File: config.mk
export PLATFORM = ihp-sg13g2
export DESIGN_NAME = oisc_bus_arbiter
export DESIGN_NICKNAME = d
export VERILOG_FILES = /design/src/rtl/oisc_bus_arbiter.sv
export SDC_FILE = /design/constraint.sdc
export NUM_CORES = 1
export LEC_CHECK = 0
export ABC_CLOCK_PERIOD_IN_PS = 2590
export CORE_ASPECT_RATIO = 0.9
export CORE_MARGIN = 17
export CORE_UTILIZATION = 25
export CTS_CLUSTER_SIZE = 4
export DETAILED_ROUTE_END_ITERATION = 6
export DONT_BUFFER_PORTS = 1
export PLACE_DENSITY = 0.42
export SLEW_MARGIN = 20
export SYNTH_ARGS = -nofsm -noshare
export SYNTH_HDL_FRONTEND = slang
export SYNTH_SLANG_ARGS = --single-unit
File: constraint.sdc
create_clock -name clk -period 2.59 [get_ports clk]
set_input_delay 0.518 -clock clk [delete_from_list [all_inputs] [get_ports clk]]
set_output_delay 0.518 -clock clk [all_outputs]
set_load 0.005 [all_outputs]
File: src/rtl/oisc_bus_arbiter.sv
// Two-master round-robin arbiter for the OISC shared bus.
// Each transaction runs IDLE -> BUSY -> DONE; a stalled target is cut off after TIMEOUT cycles.
module oisc_bus_arbiter #(
    parameter int unsigned TIMEOUT  = 16,
    parameter logic [15:0] ERR_DATA = 16'hFFFF
) (
    input  logic        clk,
    input  logic        rst,
    input  logic        m0_req,
    input  logic        m0_we,
    input  logic [15:0] m0_addr,
    input  logic [15:0] m0_wdata,
    output logic [15:0] m0_rdata,
    output logic        m0_ack,
    input  logic        m1_req,
    input  logic        m1_we,
    input  logic [15:0] m1_addr,
    input  logic [15:0] m1_wdata,
    output logic [15:0] m1_rdata,
    output logic        m1_ack,
    output logic        s_valid,
    output logic        s_we,
    output logic [15:0] s_addr,
    output logic [15:0] s_wdata,
    input  logic [15:0] s_rdata,
    input  logic        s_ready,
    output logic [1:0]  grant,
    output logic        bus_err
);

    localparam logic [1:0] IDLE = 2'd0;
    localparam logic [1:0] BUSY = 2'd1;
    localparam logic [1:0] DONE = 2'd2;

    localparam logic [7:0] WAIT_LAST = 8'(TIMEOUT - 1);

    logic [1:0]  state;
    logic        we_q;
    logic [15:0] addr_q;
    logic [15:0] wdata_q;
    logic [7:0]  wait_cnt;
    logic        err_q;
    logic        last_m1;
    logic        pick_m1;
    logic        timeout_hit;

    // m1 wins when alone, or on a tie when m0 was served last.
    always_comb begin
        pick_m1     = m1_req & (~m0_req | ~last_m1);
        timeout_hit = (wait_cnt == WAIT_LAST);
    end

    always_ff @(posedge clk or posedge rst) begin
        if (rst) begin
            state    <= IDLE;
            grant    <= 2'b00;
            we_q     <= 1'b0;
            addr_q   <= 16'h0000;
            wdata_q  <= 16'h0000;
            m0_rdata <= 16'h0000;
            m1_rdata <= 16'h0000;
            wait_cnt <= 8'd0;
            err_q    <= 1'b0;
            last_m1  <= 1'b1;
        end else begin
            case (state)
                IDLE: begin
                    if (m0_req || m1_req) begin
                        grant    <= pick_m1 ? 2'b10 : 2'b01;
                        we_q     <= pick_m1 ? m1_we : m0_we;
                        addr_q   <= pick_m1 ? m1_addr : m0_addr;
                        wdata_q  <= pick_m1 ? m1_wdata : m0_wdata;
                        wait_cnt <= 8'd0;
                        state    <= BUSY;
                    end
                end
                BUSY: begin
                    if (s_ready) begin
                        if (!we_q) begin
                            if (grant[1]) m1_rdata <= s_rdata;
                            else          m0_rdata <= s_rdata;
                        end
                        state <= DONE;
                    end else if (timeout_hit) begin
                        if (!we_q) begin
                            if (grant[1]) m1_rdata <= ERR_DATA;
                            else          m0_rdata <= ERR_DATA;
                        end
                        err_q <= 1'b1;
                        state <= DONE;
                    end else begin
                        wait_cnt <= wait_cnt + 8'd1;
                    end
                end
                DONE: begin
                    last_m1  <= grant[1];
                    grant    <= 2'b00;
                    wait_cnt <= 8'd0;
                    err_q    <= 1'b0;
                    state    <= IDLE;
                end
                default: state <= IDLE;
            endcase
        end
    end

    always_comb begin
        s_valid = (state == BUSY);
        s_we    = we_q & s_valid;
        s_addr  = addr_q;
        s_wdata = wdata_q;
        m0_ack  = (state == DONE) & grant[0];
        m1_ack  = (state == DONE) & grant[1];
        bus_err = (state == DONE) & err_q;
    end

endmodule

==> metrics.txt, run 1 <==
# TYPE chip_impl_metric gauge
chip_impl_info{name="status",value="finished with violations"} 1
chip_impl_info{name="violations",value="max-fanout violations"} 1
chip_impl_metric{name="timing_hold_violations_final",unit=""} 0
chip_impl_metric{name="worst_slew_pin_slew",unit="ns"} 0.538
chip_impl_metric{name="average_size_of_a_mapped_cell",unit="um^2"} 18.9
chip_impl_metric{name="grt_pass1_vias",unit=""} 2784
chip_impl_metric{name="cts_inserted_buffers",unit=""} 17
chip_impl_metric{name="period_needed",unit="ns"} 1.72
chip_impl_metric{name="totalPowerFinal",unit="mW"} 4.78
chip_impl_metric{name="die_area",unit="mm^2"} 0.0397
chip_impl_metric{name="finalWeightedCongestion",unit=""} 0.510
chip_impl_metric{name="diodes",unit=""} 0
chip_impl_metric{name="synth_warnings",unit=""} 1
chip_impl_metric{name="antenna_found_initial",unit=""} 0
chip_impl_metric{name="clk-insertion-delay-late",unit="ns"} 0.30
chip_impl_metric{name="post_route_cells_drive_above_1_share",unit="%"} 10.4
chip_impl_info{name="worst_path_max_delay_cell",value="sg13g2_nand4_1"} 1
chip_impl_metric{name="setup_tns",unit="ns"} 0
chip_impl_metric{name="setup-violations-final",unit=""} 0
chip_impl_metric{name="final_wirelength",unit="um"} 15800
chip_impl_metric{name="timing_max_transition_violations_final",unit=""} 0
chip_impl_metric{name="whs",unit="ns"} 0.303
chip_impl_info{name="rsz0062_at_grt",value="false"} 1
chip_impl_metric{name="grt_first_pass_wirelength",unit="um"} 22300
chip_impl_metric{name="area_delta_synth_final",unit="%"} 11.4
chip_impl_metric{name="ant_nets",unit=""} 0
chip_impl_info{name="classification_of_the_worst_slack_hold_path",value="reg2reg"} 1
chip_impl_metric{name="pwr_dens",unit="mW/mm^2"} 628
chip_impl_metric{name="detailedRoute.firstIterationViolations",unit=""} 106
chip_impl_info{name="crit_path_start_kind",value="flip-flop"} 1
chip_impl_metric{name="dr_total_vias",unit=""} 2630
chip_impl_metric{name="finClkSkew",unit="ns"} 0.0118
chip_impl_info{name="critical_path.top_delay_family",value="simple AND/OR/NAND/NOR gates"} 1
chip_impl_metric{name="worst_setup_hold_path_clk_slew",unit="ns"} 0.03
chip_impl_metric{name="globalRouteTotalUtil",unit="%"} 5.28
chip_impl_metric{name="reported_max_cap_violation_count",unit=""} 0
chip_impl_metric{name="wl_per_cell",unit="um"} 39.8
chip_impl_metric{name="finalNetCount",unit=""} 484
chip_impl_metric{name="final.fill_count",unit=""} 1745
chip_impl_info{name="tritoncts",value="done"} 1
chip_impl_metric{name="postSynthRegisterBits",unit=""} 79
chip_impl_metric{name="fanout_violations",unit=""} 1
chip_impl_metric{name="grt_max_degree",unit=""} 17
chip_impl_metric{name="design.portCount",unit=""} 158
chip_impl_info{name="netlist.top_cell.by_area",value="sg13g2_dfrbpq_1"} 1
chip_impl_metric{name="drt-pass1-iter-count",unit=""} 4
chip_impl_metric{name="start_util",unit="%"} 26.0
chip_impl_metric{name="layout_worst_path_cycle_share",unit="%"} 66.3
chip_impl_info{name="synthTopCellsByArea",value="sg13g2_dfrbpq_1 (57%), sg13g2_mux2_1 (11%), sg13g2_nor3_1 (4.7%), sg13g2_a21oi_2 (4.5%), sg13g2_nand3_1 (3.7%)"} 1
chip_impl_metric{name="floorplan_die_width",unit="um"} 208
chip_impl_metric{name="yosys.cell_types.count",unit=""} 27
chip_impl_metric{name="clock_sinks",unit=""} 79
chip_impl_metric{name="synthesis.instances",unit=""} 362
chip_impl_metric{name="resize_count_post_cts",unit=""} 0
chip_impl_metric{name="cts-hold-fix-buffers",unit=""} 0
chip_impl_metric{name="clock_tree.htree_level_count",unit=""} 4
chip_impl_info{name="critPathMostFrequentCell",value="sg13g2_nand4_1"} 1
chip_impl_metric{name="critPathMaxFanout",unit=""} 7
chip_impl_metric{name="synth.top_cell.area_share",unit="%"} 56.7
chip_impl_metric{name="grt_remaining_overflow",unit=""} 0
chip_impl_metric{name="slew_headroom",unit="%"} 78.5
chip_impl_info{name="cts_root_buffer",value="sg13g2_buf_8"} 1
chip_impl_metric{name="worst_ep_arrival_time",unit="ns"} 1.88
chip_impl_metric{name="detailedPlacementHpwl",unit="um"} 12800
chip_impl_metric{name="ctsLongestPathBuffers",unit=""} 2
chip_impl_metric{name="fp-row-count",unit=""} 40
chip_impl_metric{name="critPathRequiredTime",unit="ns"} 2.75
chip_impl_metric{name="peakVddDrop",unit="uV"} 13200
chip_impl_metric{name="route.detailed.drc",unit=""} 0
chip_impl_metric{name="detail_route.vias_per_cell",unit=""} 6.64
chip_impl_info{name="synth.most_common_cell",value="sg13g2_dfrbpq_1"} 1
chip_impl_metric{name="synth.net_count",unit=""} 449
chip_impl_metric{name="crit_buf_inv",unit=""} 1
chip_impl_info{name="worstPathCellList",value="nand4_1, o21ai_1, nand4_1, buf_1, a21oi_1"} 1
chip_impl_metric{name="core-area",unit="mm^2"} 0.0263
chip_impl_metric{name="mappedNetlistArea",unit="mm^2"} 0.00683
chip_impl_metric{name="buffer_ports.inserted",unit=""} 0
chip_impl_metric{name="total_leakage_power",unit="nW"} 1210
chip_impl_metric{name="fmax",unit="MHz"} 583
chip_impl_metric{name="tapCellCount",unit=""} 0
chip_impl_info{name="worstSetupPathType",value="reg2reg"} 1
chip_impl_metric{name="number_of_setup_buffers_added_after_cts",unit=""} 0
chip_impl_info{name="cp-end-kind",value="flip-flop"} 1
chip_impl_info{name="netlist_top_cells_count",value="sg13g2_dfrbpq_1 (79), sg13g2_inv_1 (44), sg13g2_mux2_1 (43)"} 1
chip_impl_metric{name="synth_sequential_area_ratio",unit="%"} 56.7
chip_impl_metric{name="cp_slowest_stage_delay",unit="ns"} 0.50
chip_impl_metric{name="die-height",unit="um"} 191
chip_impl_info{name="synth_flop_cell",value="sg13g2_dfrbpq_1"} 1
[per-layer routing]
metal   wire (um)  track usage [%]
Metal2       9050             13.5
Metal3       6620             8.16
Metal4         96                0
Metal5          0                0
[registers in the layout, indices dropped and copies added (netlist names)]
signal / count
m0_rdata: 16
err_q: 1
we_q: 1
last_m1: 1
s_addr: 16
grant: 2
s_wdata: 16
state: 2
wait_cnt: 8
m1_rdata: 16
[area by class of cell]
class / count / area (um^2) / area share (%)
multi-input cells: 219 / 2480 / 32.6
flip-flops and latches: 79 / 3870 / 50.9
inverters: 44 / 240 / 3.15
clock buffers: 17 / 749 / 9.85
repair buffers: 36 / 267 / 3.51
clock inverters: 1 / 5.44 / 0.0715
[kinds of logic after synthesis]
group / count (synthesis) / synth area share [%]
AND/OR/NAND/NOR: 127 / 16.3
flip-flops: 79 / 56.7
buffers and inverters: 64 / 7.04
AO/OA/AOI/OAI: 47 / 8.13
multiplexers: 43 / 11.4
XOR/XNOR: 2 / 0.425
[worst paths after layout]
check,start,endpoint,slack [ns],depth (start not counted)
min in group asynchronous,rst,s_wdata[1],0.51,1
min reg2reg,m1_rdata[15],m1_rdata[15],0.30,2
max reg2reg,wait_cnt[0],m1_rdata[15],0.87,5
max,wait_cnt[0],m1_rdata[15],0.87,5
min,m1_rdata[15],m1_rdata[15],0.30,2
max in group asynchronous,rst,s_wdata[12],1.52,3
[cells in the final DEF, fill, tap and decap left out, types with 2 or more instances in the layout]
cell	synthesis	routed
sg13g2_a21o_1	3	3
sg13g2_a21oi_1	13	13
sg13g2_a21oi_2	21	21
sg13g2_a22oi_1	2	2
sg13g2_and2_1	6	6
sg13g2_buf_1	13	33
sg13g2_buf_16	2	16
sg13g2_buf_2	3	3
sg13g2_dfrbpq_1	79	79
sg13g2_inv_1	44	45
sg13g2_mux2_1	43	43
sg13g2_nand2_1	29	29
sg13g2_nand2b_1	3	3
sg13g2_nand3_1	28	28
sg13g2_nand3b_1	2	2
sg13g2_nand4_1	4	4
sg13g2_nor2_1	10	10
sg13g2_nor2b_1	2	2
sg13g2_nor3_1	35	35
sg13g2_o21ai_1	8	8
sg13g2_or2_1	4	4
sg13g2_xnor2_1	2	2
[power breakdown]
group	switching, mW	internal (mW)
Sequential	0.290	2.36
Clock	0.397	0.924
Combinational	0.428	0.376
Total	1.11	3.66
[worst reg2reg max path: cells and delay by family (launching register included)]
family / cells / stage delay, ns
AND/OR/NAND/NOR: 2 / 0.76
AO/OA/AOI/OAI: 2 / 0.33
buffers and inverters: 1 / 0.29
flip-flops: 1 / 0.22
[through the flow]
step	cell area [um^2]	cells	utilization [%]	setup slack (ns)
2_1_floorplan	6830	362	-	0.493
3_3_place_gp	6850	378	26.1	0.889
3_5_place_dp	6850	378	26.1	0.870
4_1_cts	7610	396	29.0	0.893
5_1_grt	7610	396	29.0	0.694
6_report	7610	396	29.0	0.873
Note: power is estimated with default switching activity, not from simulation.
==> run 2: changes to the inputs <==
--- a/config.mk
+++ b/config.mk
@@ -5,14 +5,14 @@
 export SDC_FILE = /design/constraint.sdc
 export NUM_CORES = 1
 export LEC_CHECK = 0
-export ABC_CLOCK_PERIOD_IN_PS = 2590
+export ABC_CLOCK_PERIOD_IN_PS = 1400
 export CORE_ASPECT_RATIO = 0.9
 export CORE_MARGIN = 17
 export CORE_UTILIZATION = 25
 export CTS_CLUSTER_SIZE = 4
 export DETAILED_ROUTE_END_ITERATION = 6
 export DONT_BUFFER_PORTS = 1
-export PLACE_DENSITY = 0.42
+export PLACE_DENSITY = 0.43
 export SLEW_MARGIN = 20
 export SYNTH_ARGS = -nofsm -noshare
 export SYNTH_HDL_FRONTEND = slang
==> constraint.sdc (replaced) <==
create_clock -name clk -period 1.4 [get_ports clk]
set_input_delay 0.28 -clock clk [delete_from_list [all_inputs] [get_ports clk]]
set_output_delay 0.28 -clock clk [all_outputs]
set_load 0.005 [all_outputs]
==> run 2 against run 1 <==
Effect of this change: the flow still finishes with violations (max-fanout violations); routed wire length fell by 0.27%; maximum frequency rose by 40%; sequential share of layout area fell by 1.0 points; via count rose by 1.3%; die area did not move; power rose by 87%; critical path depth rose by 1; critical path type unchanged; largest cell class unchanged.
==> metrics.txt, run 2 (same netlist as run 1, synthesis figures left out) <==
# TYPE chip_impl_metric gauge
chip_impl_metric{name="dp_worst_setup_slack",unit="ns"} 0.121
chip_impl_metric{name="slew_headroom",unit="%"} 87.3
chip_impl_metric{name="peakVddDrop",unit="uV"} 9930
chip_impl_metric{name="fanout_violations",unit=""} 1
chip_impl_metric{name="clkPwrFrac",unit="%"} 27.4
chip_impl_info{name="worstSetupPathType",value="reg2reg"} 1
chip_impl_metric{name="worst_slew_pin_slew",unit="ns"} 0.319
chip_impl_info{name="classification_of_the_worst_slack_hold_path",value="in2reg"} 1
chip_impl_metric{name="switchingPower",unit="mW"} 2.08
chip_impl_metric{name="final_wirelength",unit="um"} 15700
chip_impl_metric{name="setup_tns",unit="ns"} 0
chip_impl_metric{name="detailedRoute.firstIterationViolations",unit=""} 122
chip_impl_metric{name="metal4_usage",unit="%"} 0
chip_impl_metric{name="area_delta_synth_final",unit="%"} 13.7
chip_impl_metric{name="layout_setup_ws",unit="ns"} 0.174
chip_impl_metric{name="globalRouteTotalUtil",unit="%"} 5.33
chip_impl_metric{name="route.detailed.drc",unit=""} 0
chip_impl_info{name="worst_path_max_delay_cell",value="sg13g2_or4_1"} 1
chip_impl_info{name="layout_common_cells",value="sg13g2_dfrbpq_1 (79), sg13g2_inv_1 (44), sg13g2_mux2_1 (43)"} 1
chip_impl_metric{name="dr_total_vias",unit=""} 2663
chip_impl_metric{name="grt_max_degree",unit=""} 17
chip_impl_metric{name="reported_max_cap_violation_count",unit=""} 0
chip_impl_metric{name="antenna_found_initial",unit=""} 0
chip_impl_metric{name="post_layout_nonfiller_instances",unit=""} 405
chip_impl_metric{name="dp_cells",unit=""} 386
chip_impl_metric{name="detailedPlacementHpwl",unit="um"} 12800
chip_impl_metric{name="detail_route.vias_per_cell",unit=""} 6.58
chip_impl_metric{name="cp_slowest_stage_delay",unit="ns"} 0.24
chip_impl_metric{name="setup-violations-final",unit=""} 0
chip_impl_metric{name="buffer_ports.inserted",unit=""} 0
chip_impl_metric{name="share_seq_of_total_power",unit="%"} 54.8
chip_impl_metric{name="die-height",unit="um"} 191
chip_impl_metric{name="finalNetCount",unit=""} 493
chip_impl_metric{name="diodes",unit=""} 0
chip_impl_metric{name="ant_nets",unit=""} 0
chip_impl_info{name="violations",value="max-fanout violations"} 1
chip_impl_metric{name="critPathRequiredTime",unit="ns"} 1.58
chip_impl_metric{name="worst_setup_hold_path_clk_slew",unit="ns"} 0.03
chip_impl_info{name="status",value="finished with violations"} 1
chip_impl_metric{name="fp-row-count",unit=""} 40
chip_impl_info{name="cp-end-kind",value="flip-flop"} 1
chip_impl_metric{name="global_route.usage.metal3",unit="%"} 8.23
chip_impl_info{name="crit_path_start_kind",value="flip-flop"} 1
chip_impl_metric{name="timing_max_transition_violations_final",unit=""} 0
chip_impl_info{name="worstPathCellList",value="or4_1, o21ai_1, nand4_1, buf_4, buf_2, a21oi_1"} 1
chip_impl_metric{name="layout_worst_path_cycle_share",unit="%"} 87.6
chip_impl_metric{name="core-area",unit="mm^2"} 0.0263
chip_impl_metric{name="pwr-share-comb",unit="%"} 17.9
chip_impl_info{name="grt.busiest_layer",value="Metal2"} 1
chip_impl_metric{name="min_path_cells",unit=""} 2
chip_impl_metric{name="period_needed",unit="ns"} 1.23
chip_impl_metric{name="clock_tree.htree_level_count",unit=""} 4
chip_impl_metric{name="timing_hold_violations_final",unit=""} 0
chip_impl_metric{name="switching_share",unit="%"} 23.2
chip_impl_metric{name="finalWeightedCongestion",unit=""} 0.514
chip_impl_metric{name="utilization",unit="%"} 29.6
chip_impl_metric{name="pwr_dens",unit="mW/mm^2"} 1150
chip_impl_metric{name="wl_per_cell",unit="um"} 38.8
chip_impl_metric{name="grt_pass1_vias",unit=""} 2868
chip_impl_metric{name="post_route_cells_drive_above_1_share",unit="%"} 12.6
chip_impl_metric{name="grt_first_pass_wirelength",unit="um"} 22800
chip_impl_info{name="rsz0062_at_grt",value="false"} 1
chip_impl_metric{name="worstSetupPathDepth",unit=""} 6
chip_impl_metric{name="grt_metal2_use",unit="%"} 13.6
chip_impl_metric{name="grt_remaining_overflow",unit=""} 0
chip_impl_info{name="tritoncts",value="done"} 1
chip_impl_info{name="critical_path.top_delay_family",value="simple AND/OR/NAND/NOR gates"} 1
chip_impl_metric{name="design.portCount",unit=""} 158
chip_impl_metric{name="design_internal_power",unit="mW"} 6.85
chip_impl_metric{name="floorplan_die_width",unit="um"} 208
chip_impl_metric{name="fmax",unit="MHz"} 815
chip_impl_metric{name="drt-pass1-iter-count",unit=""} 4
chip_impl_metric{name="cts_inserted_buffers",unit=""} 17
chip_impl_info{name="cts_root_buffer",value="sg13g2_buf_8"} 1
chip_impl_metric{name="totalPowerFinal",unit="mW"} 8.93
chip_impl_metric{name="ctsLongestPathBuffers",unit=""} 2
chip_impl_metric{name="number_of_setup_buffers_added_after_cts",unit=""} 0
chip_impl_metric{name="worst_ep_arrival_time",unit="ns"} 1.40
chip_impl_metric{name="clock_sinks",unit=""} 79
chip_impl_metric{name="total_leakage_power",unit="nW"} 1210
chip_impl_metric{name="crit_buf_inv",unit=""} 2
chip_impl_metric{name="start_util",unit="%"} 26.0
chip_impl_metric{name="clk-insertion-delay-late",unit="ns"} 0.30
chip_impl_metric{name="tapCellCount",unit=""} 0
chip_impl_info{name="leading_cell_type_in_the_layout_fill_and_taps_excluded",value="sg13g2_dfrbpq_1"} 1
chip_impl_metric{name="resize_count_post_cts",unit=""} 0
chip_impl_metric{name="finClkSkew",unit="ns"} 0.0121
chip_impl_metric{name="critPathMaxFanout",unit=""} 8
chip_impl_metric{name="die_area",unit="mm^2"} 0.0397
chip_impl_metric{name="rr_worst_depth",unit=""} 6
chip_impl_metric{name="cts-hold-fix-buffers",unit=""} 0
==> run 2: changes by cell type in the layout (fill, tap and decap cells not counted) <==
cell          change
sg13g2_buf_2      +2
sg13g2_inv_2      +1
sg13g2_buf_8      +4
sg13g2_buf_4      +3
sg13g2_inv_1      -1
==> run 2: path summary, 6_finish.rpt <==
kind | startpoint | end | slack, ns
min | m1_wdata[5] | s_wdata[5] | 0.10
max | wait_cnt[4] | m0_rdata[11] | 0.17
max reg2reg | wait_cnt[4] | m0_rdata[11] | 0.17
max in group asynchronous | rst | s_addr[5] | 0.83
min in group asynchronous | rst | m0_rdata[11] | 0.24
min reg2reg | m1_rdata[13] | m1_rdata[13] | 0.30
==> run 2: routing by layer <==
metal / part of all wire [%] / wire [um]
Metal4: 0.49 / 77
Metal2: 57 / 8940
Metal5: 0 / 0
Metal3: 43 / 6710
==> run 2: final cells by class <==
type	count	area (um^2)
inverters	44	241
clock inverters	1	5.44
multi-input cells	219	2480
repair buffers	45	423
flip-flops and latches	79	3870
fillers	1722	18500
clock buffers	17	749
==> run 2: power by group through the flow <==
stage          Combinational, mW  Sequential, mW  Clock [mW]
4_1_cts                     1.63            4.94        2.50
3_5_place_dp                1.62            4.96           0
3_3_place_gp                1.60            4.97           0
6_report                    1.59            4.89        2.45
2_1_floorplan               1.24            4.67           0
5_1_grt                     1.80            5.00        2.59
==> run 2: per-stage QoR <==
stage,hold slack [ns],cell area (um^2)
after detailed placement,0.301,7000
after global placement,0.301,7000
final,0.100,7770
after floorplan,0.275,6830
after global routing,0.0520,7770
after CTS,0.0808,7760
==> run 3: changes to the inputs <==
--- a/config.mk
+++ b/config.mk
@@ -8,11 +8,11 @@
 export ABC_CLOCK_PERIOD_IN_PS = 1400
 export CORE_ASPECT_RATIO = 0.9
 export CORE_MARGIN = 17
-export CORE_UTILIZATION = 25
+export CORE_UTILIZATION = 30
 export CTS_CLUSTER_SIZE = 4
 export DETAILED_ROUTE_END_ITERATION = 6
 export DONT_BUFFER_PORTS = 1
-export PLACE_DENSITY = 0.43
+export PLACE_DENSITY = 0.49
 export SLEW_MARGIN = 20
 export SYNTH_ARGS = -nofsm -noshare
 export SYNTH_HDL_FRONTEND = slang
==> run 3 against run 2 <==
Effect of this change: the flow still finishes with violations (max-fanout violations); sequential share of layout area increased by 0.12 points; non-clock buffer count decreased by 1; cell count decreased by 0.25%; setup slack got worse by 0.056 ns; clock skew decreased by 0.0086 ns; first-iteration DRC count decreased by 21%; clock power about the same; global-route usage increased by 0.49 points; sequential cell count unchanged; die area decreased by 14%; via count increased by 1.5%; routed wire length decreased by 5.6%; largest power group unchanged.
==> metrics.txt, run 3 (same netlist as run 1, synthesis figures left out) <==
# TYPE chip_impl_metric gauge
chip_impl_info{name="worstHoldEndpoint",value="s_wdata[10]"} 1
chip_impl_info{name="violations",value="max-fanout violations"} 1
chip_impl_info{name="crit_path_start_kind",value="flip-flop"} 1
chip_impl_metric{name="resize_count_post_cts",unit=""} 0
chip_impl_info{name="worst_path_max_delay_cell",value="sg13g2_or4_1"} 1
chip_impl_metric{name="fanout_violations",unit=""} 1
chip_impl_metric{name="detailedRoute.firstIterationViolations",unit=""} 96
chip_impl_metric{name="design_internal_power",unit="mW"} 6.85
chip_impl_info{name="critical_path.top_delay_family",value="simple AND/OR/NAND/NOR gates"} 1
chip_impl_metric{name="die_area",unit="mm^2"} 0.0342
chip_impl_metric{name="rr_worst_depth",unit=""} 5
chip_impl_metric{name="crit_buf_inv",unit=""} 1
chip_impl_metric{name="globalRouteTotalUtil",unit="%"} 5.83
chip_impl_metric{name="timing.reg2reg.setup_slack",unit="ns"} 0.12
chip_impl_metric{name="layout_worst_path_cycle_share",unit="%"} 91.6
chip_impl_info{name="worstHoldStart",value="m1_wdata[10]"} 1
chip_impl_metric{name="pwr-share-comb",unit="%"} 17.8
chip_impl_info{name="classification_of_the_worst_slack_hold_path",value="in2reg"} 1
chip_impl_metric{name="design.portCount",unit=""} 158
chip_impl_metric{name="share_seq_of_total_power",unit="%"} 54.8
chip_impl_metric{name="finalWeightedCongestion",unit=""} 0.495
chip_impl_metric{name="total_leakage_power",unit="nW"} 953
chip_impl_metric{name="setup_tns",unit="ns"} 0
chip_impl_metric{name="grt_first_pass_wirelength",unit="um"} 21800
chip_impl_metric{name="worst_slew_pin_slew",unit="ns"} 0.290
chip_impl_metric{name="cts_inserted_buffers",unit=""} 17
chip_impl_metric{name="grt_max_degree",unit=""} 17
chip_impl_metric{name="peakVddDrop",unit="uV"} 5920
chip_impl_metric{name="fp-row-count",unit=""} 37
chip_impl_info{name="worstSetupPathType",value="reg2reg"} 1
chip_impl_metric{name="die-height",unit="um"} 177
chip_impl_metric{name="post_route_cells_drive_above_1_share",unit="%"} 12.6
chip_impl_metric{name="tapCellCount",unit=""} 0
chip_impl_metric{name="reported_max_cap_violation_count",unit=""} 0
chip_impl_info{name="timing.critical_path.from",value="wait_cnt[4]"} 1
chip_impl_metric{name="timing_hold_violations_final",unit=""} 0
chip_impl_info{name="critical_path.reg2reg.endpoint",value="m1_rdata[9]"} 1
chip_impl_metric{name="switching_share",unit="%"} 22.9
chip_impl_metric{name="antenna_found_initial",unit=""} 0
chip_impl_metric{name="dp_worst_setup_slack",unit="ns"} 0.138
chip_impl_metric{name="wl_per_cell",unit="um"} 36.7
chip_impl_metric{name="slew_headroom",unit="%"} 88.4
chip_impl_metric{name="min_path_cells",unit=""} 2
chip_impl_metric{name="dr_total_vias",unit=""} 2704
chip_impl_metric{name="final.fill_count",unit=""} 1389
chip_impl_metric{name="detail_route.vias_per_cell",unit=""} 6.69
chip_impl_metric{name="period_needed",unit="ns"} 1.28
chip_impl_metric{name="core-area",unit="mm^2"} 0.0222
chip_impl_metric{name="diodes",unit=""} 0
chip_impl_metric{name="finalNetCount",unit=""} 492
chip_impl_metric{name="ant_nets",unit=""} 0
chip_impl_metric{name="grt_pass1_vias",unit=""} 2830
chip_impl_info{name="worstPathCellList",value="or4_1, o21ai_1, nand4_1, buf_2, a21oi_2"} 1
chip_impl_metric{name="worst_setup_hold_path_clk_slew",unit="ns"} 0.03
chip_impl_info{name="rsz0062_at_grt",value="false"} 1
chip_impl_metric{name="switchingPower",unit="mW"} 2.03
chip_impl_info{name="rr_startpoint",value="wait_cnt[4]"} 1
chip_impl_info{name="leading_cell_type_in_the_layout_fill_and_taps_excluded",value="sg13g2_dfrbpq_1"} 1
chip_impl_metric{name="whs",unit="ns"} 0.106
chip_impl_metric{name="route.detailed.drc",unit=""} 0
chip_impl_metric{name="fmax",unit="MHz"} 780
chip_impl_metric{name="critPathMaxFanout",unit=""} 8
chip_impl_metric{name="final_wirelength",unit="um"} 14800
chip_impl_metric{name="cts-hold-fix-buffers",unit=""} 0
chip_impl_metric{name="layout_setup_ws",unit="ns"} 0.118
chip_impl_metric{name="ctsLongestPathBuffers",unit=""} 2
chip_impl_metric{name="clock_sinks",unit=""} 79
chip_impl_metric{name="area_delta_synth_final",unit="%"} 13.5
chip_impl_metric{name="clock_tree.htree_level_count",unit=""} 4
chip_impl_metric{name="grt_remaining_overflow",unit=""} 0
chip_impl_metric{name="totalPowerFinal",unit="mW"} 8.88
chip_impl_metric{name="pwr_dens",unit="mW/mm^2"} 1150
chip_impl_metric{name="setup-violations-final",unit=""} 0
chip_impl_metric{name="worst_ep_arrival_time",unit="ns"} 1.45
chip_impl_metric{name="cp_slowest_stage_delay",unit="ns"} 0.25
chip_impl_info{name="tritoncts",value="done"} 1
chip_impl_metric{name="clk-insertion-delay-late",unit="ns"} 0.29
chip_impl_metric{name="buffer_ports.inserted",unit=""} 0
chip_impl_metric{name="detailedPlacementHpwl",unit="um"} 12100
chip_impl_metric{name="number_of_setup_buffers_added_after_cts",unit=""} 0
chip_impl_metric{name="critPathRequiredTime",unit="ns"} 1.57
chip_impl_metric{name="finClkSkew",unit="ns"} 0.00349
chip_impl_metric{name="clkPwrFrac",unit="%"} 27.4
chip_impl_metric{name="drt-pass1-iter-count",unit=""} 4
chip_impl_metric{name="start_util",unit="%"} 30.8
chip_impl_info{name="status",value="finished with violations"} 1
chip_impl_info{name="layout_common_cells",value="sg13g2_dfrbpq_1 (79), sg13g2_inv_1 (44), sg13g2_mux2_1 (43)"} 1
chip_impl_metric{name="utilization",unit="%"} 35.0
chip_impl_metric{name="floorplan_die_width",unit="um"} 193
chip_impl_info{name="cp-end-kind",value="flip-flop"} 1
chip_impl_info{name="cts_root_buffer",value="sg13g2_buf_8"} 1
chip_impl_metric{name="timing_max_transition_violations_final",unit=""} 0
## run 3: cell count changes in the layout (fill, tap and decap cells not counted), sizes merged
cell  before  now
buf       62   61
## run 3: worst max path at each step
stage / to / cells after the start / slack [ns]
after floorplan: err_q / 1 / 0.22
after global placement: m1_rdata[1] / 5 / 0.17
after detailed placement: m1_rdata[15] / 5 / 0.14
after CTS: m1_rdata[9] / 5 / 0.12
after global routing: m1_rdata[12] / 5 / 0.02
final: m1_rdata[9] / 5 / 0.12
## run 3: cell type report
class / instances / area [um^2] / area share (%)
multi-input cells: 219 / 2480 / 32.0
clock buffers: 17 / 749 / 9.67
clock inverters: 1 / 5.44 / 0.0703
flip-flops and latches: 79 / 3870 / 50.0
inverters: 44 / 241 / 3.11
repair buffers: 44 / 405 / 5.22
## run 3: worst reg2reg max path, stage delays in order (launching register included)
cell and delay [ns]:
sg13g2_dfrbpq_1 0.19, sg13g2_or4_1 0.25, sg13g2_o21ai_1 0.17, sg13g2_nand4_1 0.24, sg13g2_buf_2 0.21, sg13g2_a21oi_2 0.10
## run 3: layer usage
layer / GRT usage [%] / share of wire [%] / wire, um
Metal3: 9.29 / 43 / 6420
Metal4: 0 / 0.64 / 95
Metal5: 0 / 0 / 0
Metal2: 14.6 / 56 / 8330
## run 3: stage by stage
step | instance area, um^2 | std cells
floorplan | 6830 | 362
global placement | 6990 | 386
detailed placement | 6990 | 386
CTS | 7750 | 404
global route | 7750 | 404
finish | 7750 | 404
## run 3: power groups by stage
stage	clock, mW	combinational [mW]	sequential (mW)
after floorplan	0	1.24	4.67
after global placement	0	1.58	4.96
after detailed placement	0	1.59	4.97
after CTS	2.47	1.61	4.94
after global routing	2.57	1.78	5.00
final	2.43	1.58	4.87
